<file path="config.mk">
export PLATFORM = asap7
export DESIGN_NAME = shift_add_mult_param_flat
export DESIGN_NICKNAME = d
export VERILOG_FILES = /design/src/rtl/shift_add_mult_param_pkg.sv /design/src/rtl/shift_add_mult_param_if.sv /design/src/rtl/shift_add_mult_param_abs.sv /design/src/rtl/shift_add_mult_param.sv /design/src/flat_wrapper.sv
export SDC_FILE = /design/constraint.sdc
export NUM_CORES = 1
export LEC_CHECK = 0
export BUFFER_PORTS_ARGS = -buffer_cell BUFx4_ASAP7_75t_R
export CAP_MARGIN = 20
export CORE_MARGIN = 3
export CORE_UTILIZATION = 29
export CORNER = WC
export CTS_CLUSTER_DIAMETER = 25
export CTS_CLUSTER_SIZE = 14
export DETAILED_ROUTE_END_ITERATION = 7
export PLACE_DENSITY = 0.42
export SETUP_SLACK_MARGIN = 15.0
export SYNTH_ARGS = -nofsm -noshare
export SYNTH_HDL_FRONTEND = slang
export SYNTH_SLANG_ARGS = --single-unit
</file>
<file path="constraint.sdc">
# times in ps, capacitances in fF
create_clock -name clk -period 910 [get_ports clk]
set_clock_uncertainty 20 [all_clocks]
set_input_delay 0 -clock clk [delete_from_list [all_inputs] [get_ports clk]]
set_output_delay 0 -clock clk [all_outputs]
set_load 2 [all_outputs]
</file>
<file path="src/rtl/shift_add_mult_param_pkg.sv">
// Shared types and constants for the parametrised shift-add multiplier.
package shift_add_pkg;

  localparam int DEF_WIDTH = 8;

  typedef enum logic [1:0] {
    IDLE = 2'd0,
    BUSY = 2'd1,
    DONE = 2'd2
  } sam_state_t;

endpackage

</file>
<file path="src/rtl/shift_add_mult_param_if.sv">
// Operand / result handshake bundle for shift_add_mult_param.
// master = operand producer + result consumer, slave = multiplier.
interface shift_add_mult_param_if
  import shift_add_pkg::*;
#(
  parameter int WIDTH = DEF_WIDTH
) ();

  logic                 in_valid;
  logic                 in_ready;
  logic [WIDTH-1:0]     b;
  logic [WIDTH-1:0]     q;
  logic                 signed_md;
  logic                 busy;
  logic [2*WIDTH-1:0]   result;
  logic                 d_end;
  logic                 out_ready;

  modport master (
    output in_valid, b, q, signed_md, out_ready,
    input  in_ready, busy, result, d_end
  );

  modport slave (
    input  in_valid, b, q, signed_md, out_ready,
    output in_ready, busy, result, d_end
  );

endinterface

</file>
<file path="src/rtl/shift_add_mult_param_abs.sv">
// Combinational magnitude: |x| when sgn_en is set, x unchanged otherwise.
// The most negative value maps to 2^(WIDTH-1), which still fits WIDTH unsigned bits.
module shift_add_abs
  import shift_add_pkg::*;
#(
  parameter int WIDTH = DEF_WIDTH
) (
  input  logic [WIDTH-1:0] x,
  input  logic             sgn_en,
  output logic [WIDTH-1:0] abs_x
);

  // Negate only negative two's-complement inputs in signed mode
  always_comb begin
    abs_x = x;
    if (sgn_en && x[WIDTH-1]) begin
      abs_x = {WIDTH{1'b0}} - x;
    end else begin
      abs_x = x;
    end
  end

endmodule

</file>
<file path="src/rtl/shift_add_mult_param.sv">
// Sequential shift-add multiplier, WIDTH x WIDTH -> 2*WIDTH, signed or unsigned
// per operation, one product in flight, valid/ready on both sides.
// Optional macro SHIFT_ADD_EARLY_TERM_EN: leave BUSY as soon as the remaining
// multiplier bits are all zero (same results, data-dependent latency).
module shift_add_mult_param
  import shift_add_pkg::*;
#(
  parameter int WIDTH = DEF_WIDTH
) (
  input  logic                  clk,
  input  logic                  rst,
  shift_add_mult_param_if.slave bus
);

  localparam int CNT_W = $clog2(WIDTH + 1);
  localparam int PW    = 2 * WIDTH;
  localparam logic [CNT_W-1:0] CNT_INIT = CNT_W'(WIDTH);
  localparam logic [CNT_W-1:0] CNT_ONE  = CNT_W'(1);

  sam_state_t        state_q, state_d;
  logic [PW-1:0]     mcand_q, mcand_d;
  logic [WIDTH-1:0]  mplr_q, mplr_d;
  logic [PW-1:0]     acc_q, acc_d;
  logic [CNT_W-1:0]  cnt_q, cnt_d;
  logic              neg_q, neg_d;
  logic [PW-1:0]     result_q, result_d;
  logic              d_end_q, d_end_d;

  logic [WIDTH-1:0]  abs_b_s;
  logic [WIDTH-1:0]  abs_q_s;
  logic [PW-1:0]     acc_next_s;
  logic              last_step_s;

  shift_add_abs #(.WIDTH(WIDTH)) u_abs_b (
    .x      (bus.b),
    .sgn_en (bus.signed_md),
    .abs_x  (abs_b_s)
  );

  shift_add_abs #(.WIDTH(WIDTH)) u_abs_q (
    .x      (bus.q),
    .sgn_en (bus.signed_md),
    .abs_x  (abs_q_s)
  );

  // Next-state and datapath: load in IDLE, one add/shift per BUSY edge, hold in DONE
  always_comb begin
    state_d     = state_q;
    mcand_d     = mcand_q;
    mplr_d      = mplr_q;
    acc_d       = acc_q;
    cnt_d       = cnt_q;
    neg_d       = neg_q;
    result_d    = result_q;
    d_end_d     = d_end_q;
    acc_next_s  = acc_q;
    last_step_s = 1'b0;

    case (state_q)
      IDLE: begin
        if (bus.in_valid) begin
          mcand_d = {{WIDTH{1'b0}}, abs_b_s};
          mplr_d  = abs_q_s;
          acc_d   = {PW{1'b0}};
          cnt_d   = CNT_INIT;
          neg_d   = bus.signed_md & (bus.b[WIDTH-1] ^ bus.q[WIDTH-1]);
          state_d = BUSY;
        end else begin
          state_d = IDLE;
        end
      end

      BUSY: begin
        if (mplr_q[0]) begin
          acc_next_s = acc_q + mcand_q;
        end else begin
          acc_next_s = acc_q;
        end
        mcand_d = mcand_q << 1;
        mplr_d  = mplr_q >> 1;
        cnt_d   = cnt_q - CNT_ONE;
        acc_d   = acc_next_s;
`ifdef SHIFT_ADD_EARLY_TERM_EN
        last_step_s = (cnt_d == {CNT_W{1'b0}}) || (mplr_d == {WIDTH{1'b0}});
`else
        last_step_s = (cnt_d == {CNT_W{1'b0}});
`endif
        if (last_step_s) begin
          // Sign is applied once on the magnitude product; -0 stays 0
          if (neg_q) begin
            result_d = {PW{1'b0}} - acc_next_s;
          end else begin
            result_d = acc_next_s;
          end
          d_end_d = 1'b1;
          state_d = DONE;
        end else begin
          state_d = BUSY;
        end
      end

      DONE: begin
        if (bus.out_ready) begin
          d_end_d = 1'b0;
          state_d = IDLE;
        end else begin
          state_d = DONE;
        end
      end

      default: begin
        state_d = IDLE;
        d_end_d = 1'b0;
      end
    endcase
  end

  // State and datapath registers with synchronous active-low reset
  always_ff @(posedge clk) begin
    if (!rst) begin
      state_q  <= IDLE;
      mcand_q  <= {PW{1'b0}};
      mplr_q   <= {WIDTH{1'b0}};
      acc_q    <= {PW{1'b0}};
      cnt_q    <= {CNT_W{1'b0}};
      neg_q    <= 1'b0;
      result_q <= {PW{1'b0}};
      d_end_q  <= 1'b0;
    end else begin
      state_q  <= state_d;
      mcand_q  <= mcand_d;
      mplr_q   <= mplr_d;
      acc_q    <= acc_d;
      cnt_q    <= cnt_d;
      neg_q    <= neg_d;
      result_q <= result_d;
      d_end_q  <= d_end_d;
    end
  end

  assign bus.in_ready = (state_q == IDLE);
  assign bus.busy     = (state_q == BUSY);
  assign bus.result   = result_q;
  assign bus.d_end    = d_end_q;

endmodule

</file>
<file path="src/flat_wrapper.sv">
// flat-port wrapper written by rule: the top's interface ports become plain ports
module shift_add_mult_param_flat import shift_add_pkg::*;
#(
  parameter int WIDTH = DEF_WIDTH
)
  (clk, rst, bus_in_valid, bus_b, bus_q, bus_signed_md, bus_out_ready, bus_in_ready, bus_busy, bus_result, bus_d_end);
  shift_add_mult_param_if #(.WIDTH(WIDTH)) bus_i ();
  input  logic clk;
  input  logic rst;
  input wire logic [$bits(bus_i.in_valid)-1:0] bus_in_valid;
  input wire logic [$bits(bus_i.b)-1:0] bus_b;
  input wire logic [$bits(bus_i.q)-1:0] bus_q;
  input wire logic [$bits(bus_i.signed_md)-1:0] bus_signed_md;
  input wire logic [$bits(bus_i.out_ready)-1:0] bus_out_ready;
  output wire logic [$bits(bus_i.in_ready)-1:0] bus_in_ready;
  output wire logic [$bits(bus_i.busy)-1:0] bus_busy;
  output wire logic [$bits(bus_i.result)-1:0] bus_result;
  output wire logic [$bits(bus_i.d_end)-1:0] bus_d_end;
  assign bus_i.in_valid = bus_in_valid;
  assign bus_i.b = bus_b;
  assign bus_i.q = bus_q;
  assign bus_i.signed_md = bus_signed_md;
  assign bus_i.out_ready = bus_out_ready;
  assign bus_in_ready = bus_i.in_ready;
  assign bus_busy = bus_i.busy;
  assign bus_result = bus_i.result;
  assign bus_d_end = bus_i.d_end;
  shift_add_mult_param #(.WIDTH(WIDTH)) u_core (.clk(clk), .rst(rst), .bus(bus_i));
endmodule
</file>
==> results.cfg, run 1 <==
[floorplan]
coreArea_um2 = 265.9
chipHeight_um = 22.46
dieWidth_um = 22.46
dieArea_um2 = 504.4
start_util_pct = 29.54
rows = 60
io_pins = 40

[routing]
vias = 5960
drtAntennaViolNets = 0
top_layer_used = M5
wire_per_inst_um = 2.460
first_iter_violations = 146
dr.pass1.iters = 3
drc = 0
wl_m3_mm = 1.037
wl_m4_um = 135
via_per_inst = 7.404
wl_mm = 1.980
wl_m2_um = 775

[finish]
final_cell_mix = DFFHQNx1, INVx1, AND2x2, BUFx2, BUFx4
design_area_um2 = 87.55
diodes = 0
layout-drive-gt1-share_pct = 44.23
layout.nets = 702
area_growth_pct = 11.45
final_common_cell = DFFHQNx1

[setup_path]
critPathRequiredTime_ps = 966
criticalPathCategory = register to register
rr_worst_depth = 11
cp_max_fo = 7
end_kind = register
critPathLaunchType = register
critical_path_arrival_ps = 834

[placed_design]
portBuffers = 39
pre_cts_slack_ps = 139.8
place_area_um2 = 81.49
dp_hpwl_mm = 1.420
gp_congestion = 0.5251

[logic_synthesis]
synth_flop_cell = DFFHQNx1
netlist_area_um2 = 78.56
synth_compound_area_share_pct = 30.88
synth_cells = 637
synth-xor-area-share_pct = 8.612
synth_fa_ha_area_share_pct = 1.095
ys_warn_count = 1
synth_nets = 659
yosys.area_share.simple_pct = 26.02
async_flop_share_pct = 0
synth_comb_area_leader = compound AO/OA/AOI/OAI gates
synth.avg_cell_area_um2 = 0.1233
ys_ff_latch = 64
ys_types = 46
ys_seq_area_share_pct = 23.76

[timing]
layout_setup_ws_ps = 132.3
fin_tns_setup_ps = 0
period_minus_slack_ps = 777.7
final-hold-violation-count = 0
fin_crit_sh_pct = 85.46
maxSlewHeadroom_pct = 26.32
fmax_mhz = 1286
setup_viol = 0
slew_viol_final = 0
rsz0062_at_grt = false
tightestPinTransition_ps = 235.8

[clock_tree]
cts_resized = 0
cts_buffers = 9
clockBufferDepth = 2
clock_latency_ps = 97
cts_tree = built
cts_max_level = 3
cts_root_buffer = BUFx4
clkSinkCount = 64
clk_pin_slew_ps = 42

[grt]
grt_pass1_vias = 5731
grt_max_degree = 52
grt_usage_pct = 4.708
grt_pass1_wl_mm = 3.057
overflow = 0

[flow_run]
cap_violations = 0

[power_and_ir_drop]
peakVddDrop_uv = 763.9
p_total_uw = 180.9
leakage_uw = 1.168
p_per_area_nw_per_um2 = 2066

[worst_hold_path]
hold_depth = 6
hold_class = primary input to register

[status]
outcome = complete, no violations
-- cells by family (layout without fill, tap and decap cells) --
kind of cell,count (synthesis),after routing
AND/OR/NAND/NOR,218,218
AO/OA/AOI/OAI,187,187
buffers and inverters,120,168
flip-flops,64,64
XOR/XNOR,42,42
adder cells (fa/ha/maj),6,6
-- cell type report --
class / instances / area (um^2)
Fill cell: 1238 / 178.4
Timing Repair Buffer: 95 / 8.063
Clock buffer: 11 / 1.793
Sequential cell: 64 / 18.68
Multi-Input combinational cell: 453 / 52.33
Inverter: 57 / 2.493
Clock inverter: 5 / 0.6998
Tap cell: 120 / 3.499
-- state kept, by name, indices dropped and copies added, names as in the netlist --
signal             cells
u_core.neg_q           1
u_core.acc_q          16
u_core.bus.d_end       1
u_core.state_q         2
u_core.bus.result     16
u_core.mplr_q          8
u_core.cnt_q           4
u_core.mcand_q        16
-- through the flow --
stage	util, %	cells	hold slack (ps)
floorplan	-	637	-6.116
global placement	30.64	740	40.44
detailed placement	30.64	740	41.05
CTS	32.89	804	0.8478
global route	32.92	805	5.557
finish	32.92	805	10.93
-- synthesized netlist by cell type (3+ instances only) --
library cell | number | area share [%]
DFFHQNx1 | 64 | 24
AO211x2 | 4 | 1.2
AOI21x1 | 10 | 1.5
AND2x2 | 56 | 6.2
NAND2x1 | 35 | 3.9
AO32x1 | 14 | 2.1
XOR2x2 | 15 | 3.1
XNOR2x2 | 25 | 5.1
OA222x2 | 12 | 2.7
OR4x1 | 10 | 1.3
OA211x2 | 30 | 4.5
AO21x1 | 32 | 3.6
OA31x2 | 4 | 1.1
AOI22x1 | 5 | 0.93
AND3x1 | 24 | 2.7
AO221x1 | 7 | 1.3
OR2x2 | 11 | 1.2
MAJx2 | 5 | 0.84
NAND3x1 | 7 | 1.4
NOR2x1 | 25 | 2.8
BUFx3 | 8 | 0.89
OA21x2 | 16 | 2.1
OAI22x1 | 18 | 3.3
OAI21x1 | 14 | 2.1
OR5x1 | 3 | 0.45
INVx1 | 57 | 3.2
OA22x2 | 3 | 0.56
AND5x1 | 4 | 0.59
BUFx2 | 50 | 4.6
AND4x1 | 13 | 1.7
BUFx6f | 5 | 0.93
AOI211x1 | 10 | 2.2
OR3x1 | 26 | 2.9
-- routing by layer --
layer  up-vias  global-route usage [%]
M6           0                       0
M7           -                       0
M3         203                   10.36
M1        2361                       -
M4          37                   1.747
M5           0                  0.8732
M2        3359                   9.619
-- report_power, final --
group	total, uW	switching (uW)	internal, uW
Combinational	44.0	21.9	21.2
Clock	63.4	29.5	33.9
Sequential	73.4	3.69	69.6
-- path summary, 6_finish.rpt --
check,startpoint,end,slack [ps]
max reg2reg,u_core.acc_q[0],u_core.bus.result[15],132
max,u_core.acc_q[0],u_core.bus.result[15],132
min,bus_q[3],u_core.mplr_q[3],11
min reg2reg,u_core.mplr_q[6],u_core.mplr_q[5],81
-- critical path: stages (launching register included) --
cell and delay (ps):
DFFHQNx1 131, NOR2x1 42, FAx1 81, XNOR2x2 79
OR3x1 53, AO21x1 41, AO21x1 46, OR4x1 74
NOR2x1 39, AND5x1 79, OR4x1 34, AND3x2 40
-- what timing repair did --
item                      4_1_cts  5_1_grt
setup buffers                   0        0
hold endpoints to repair       46        1
hold buffers                   48        1
Power figures use the tool's default switching activity.
==> run 2: changes to the inputs <==
CORE_MARGIN = 2   (was 3)
PLACE_DENSITY = unset   (was 0.42)
==> results.cfg, run 2 (synthesis gave the netlist of run 1 again) <==
[clock_tree]
cts_tree = built
clock_latency_ps = 95
clkSinkCount = 64
clockBufferDepth = 2
cts_buffers = 9
clk_pin_slew_ps = 37
cts_root_buffer = BUFx4
cts_max_level = 3

[placed_design]
dp_hpwl_mm = 1.212
dp_cells = 740
gp_congestion = 0.5583
portBuffers = 39
place_area_um2 = 81.49

[routing]
first_iter_violations = 177
vias = 5952
drtAntennaViolNets = 0
wl_m2_um = 718
dr.pass1.iters = 6
wl_m4_um = 125
wl_m3_um = 853
drc = 0
wl_mm = 1.726
wire_per_inst_um = 2.158
via_per_inst = 7.440

[timing]
maxSlewHeadroom_pct = 31.34
period_minus_slack_ps = 770.7
rsz0062_at_grt = false
slew_viol_final = 0
tightestPinTransition_ps = 219.7
holdWs_ps = 3.687
final-hold-violation-count = 0
fin_tns_setup_ps = 0
fmax_mhz = 1297
setup_viol = 0
fin_crit_sh_pct = 84.70

[power_and_ir_drop]
p_per_area_nw_per_um2 = 1968
p_seq_share_pct = 43.2
pwr-share-clk_pct = 31.6
leakage_uw = 1.155
peakVddDrop_uv = 730.7
comb_power_share_pct = 25.3
netSwitchingPower_uw = 52.40
internal-power_uw = 116.9
power_switching_share_pct = 30.74

[finish]
fin_cells = 800
nFillCells = 1259
design_area_um2 = 86.61
diodes = 0
layout.nets = 697
final_cell_mix = DFFHQNx1, INVx1, AND2x2
final_common_cell = DFFHQNx1
layout-drive-gt1-share_pct = 43.82
area_growth_pct = 10.25
finish.utilization_pct = 32.67

[setup_path]
crit_chain = NOR2x1 -> FAx1 -> XNOR2x2 -> OR3x1 -> AO21x1 -> AO21x1 -> OR4x1 -> NOR2x1 -> AND5x1 -> OR4x1 -> AND3x2
crit_path_top_delay_cell = DFFHQNx1
critPathLaunchType = register
cp_max_fo = 7
cpPeakStageDelay_ps = 131
critical_path_arrival_ps = 826
criticalPathCategory = register to register
end_kind = register
critPathRequiredTime_ps = 965
r2r_slack_ps = 139

[floorplan]
dieWidth_um = 20.46
start_util_pct = 29.64
io_pins = 40
dieArea_um2 = 418.5
rows = 60
chipHeight_um = 20.46
coreArea_um2 = 265.1

[worst_hold_path]
hold_class = primary input to register

[grt]
overflow = 0
grt_pass1_wl_mm = 2.704
grt_pass1_vias = 5307
grt_max_degree = 52
grt_usage_pct = 4.974

[status]
outcome = complete, no violations

[flow_run]
cap_violations = 0
## run 2: changes by cell type in the layout (fill, tap and decap cells not counted), sizes merged
cell,previous run,this run
BUF,106,101
CKINVDC,1,0
INV,61,62
## run 2: what timing repair did
action / in CTS / in global routing
resized for setup: 0 / 0
hold buffers: 44 / 0
endpoints found under the hold margin: 47 / 0
setup buffers: 0 / 0
## run 2: metrics by stage
stage	power [uW]	setup WS, ps
final	170.4	139.3
after detailed placement	116.8	145.7
after global placement	116.7	148.4
after floorplan	111.0	200.5
after global routing	175.6	119.4
after CTS	171.4	140.4
## run 2: area by class of cell
type                       instances  area, um^2  area share [%]
clock inverter                     5      0.4374          0.5051
inverter                          57       2.493           2.879
sequential                        64       18.68           21.57
tap                              120       3.499           4.040
multi-input combinational        453       52.33           60.42
clock buffer                      11       1.473           1.700
timing repair buffer              90       7.698           8.889
## run 2: path summary, 6_finish.rpt
path                                       start                    end  cells past startpoint
worst max-delay path             u_core.acc_q[0]  u_core.bus.result[15]                     11
worst min-delay path                         rst        u_core.cnt_q[1]                      3
worst max register to register   u_core.acc_q[0]  u_core.bus.result[15]                     11
worst min register to register  u_core.mplr_q[6]       u_core.mplr_q[5]                      2
## run 2: worst max-delay path: cells and delay by family (launching register included)
family | cells | cell delay, ps
flip-flops | 1 | 131
XOR/XNOR | 1 | 76
AND/OR/NAND/NOR | 7 | 362
adder cells (fa/ha/maj) | 1 | 72
AO/OA/AOI/OAI | 2 | 87
## run 2: layer usage
layer / global-route usage, % / share of wire, %
M3: 9.931 / 49
M7: 0 / 0
M6: 0 / 0
M4: 1.545 / 7.2
M2: 11.54 / 42
M5: 1.106 / 1.7
## run 2: power by group through the flow
stage | clock network [uW] | registers (uW) | logic (uW)
3_3_place_gp | 0 | 76.2 | 40.5
5_1_grt | 56.8 | 73.8 | 45.1
6_report | 53.8 | 73.6 | 43.0
3_5_place_dp | 0 | 76.2 | 40.6
4_1_cts | 54.7 | 73.5 | 43.1
2_1_floorplan | 0 | 74.1 | 36.9
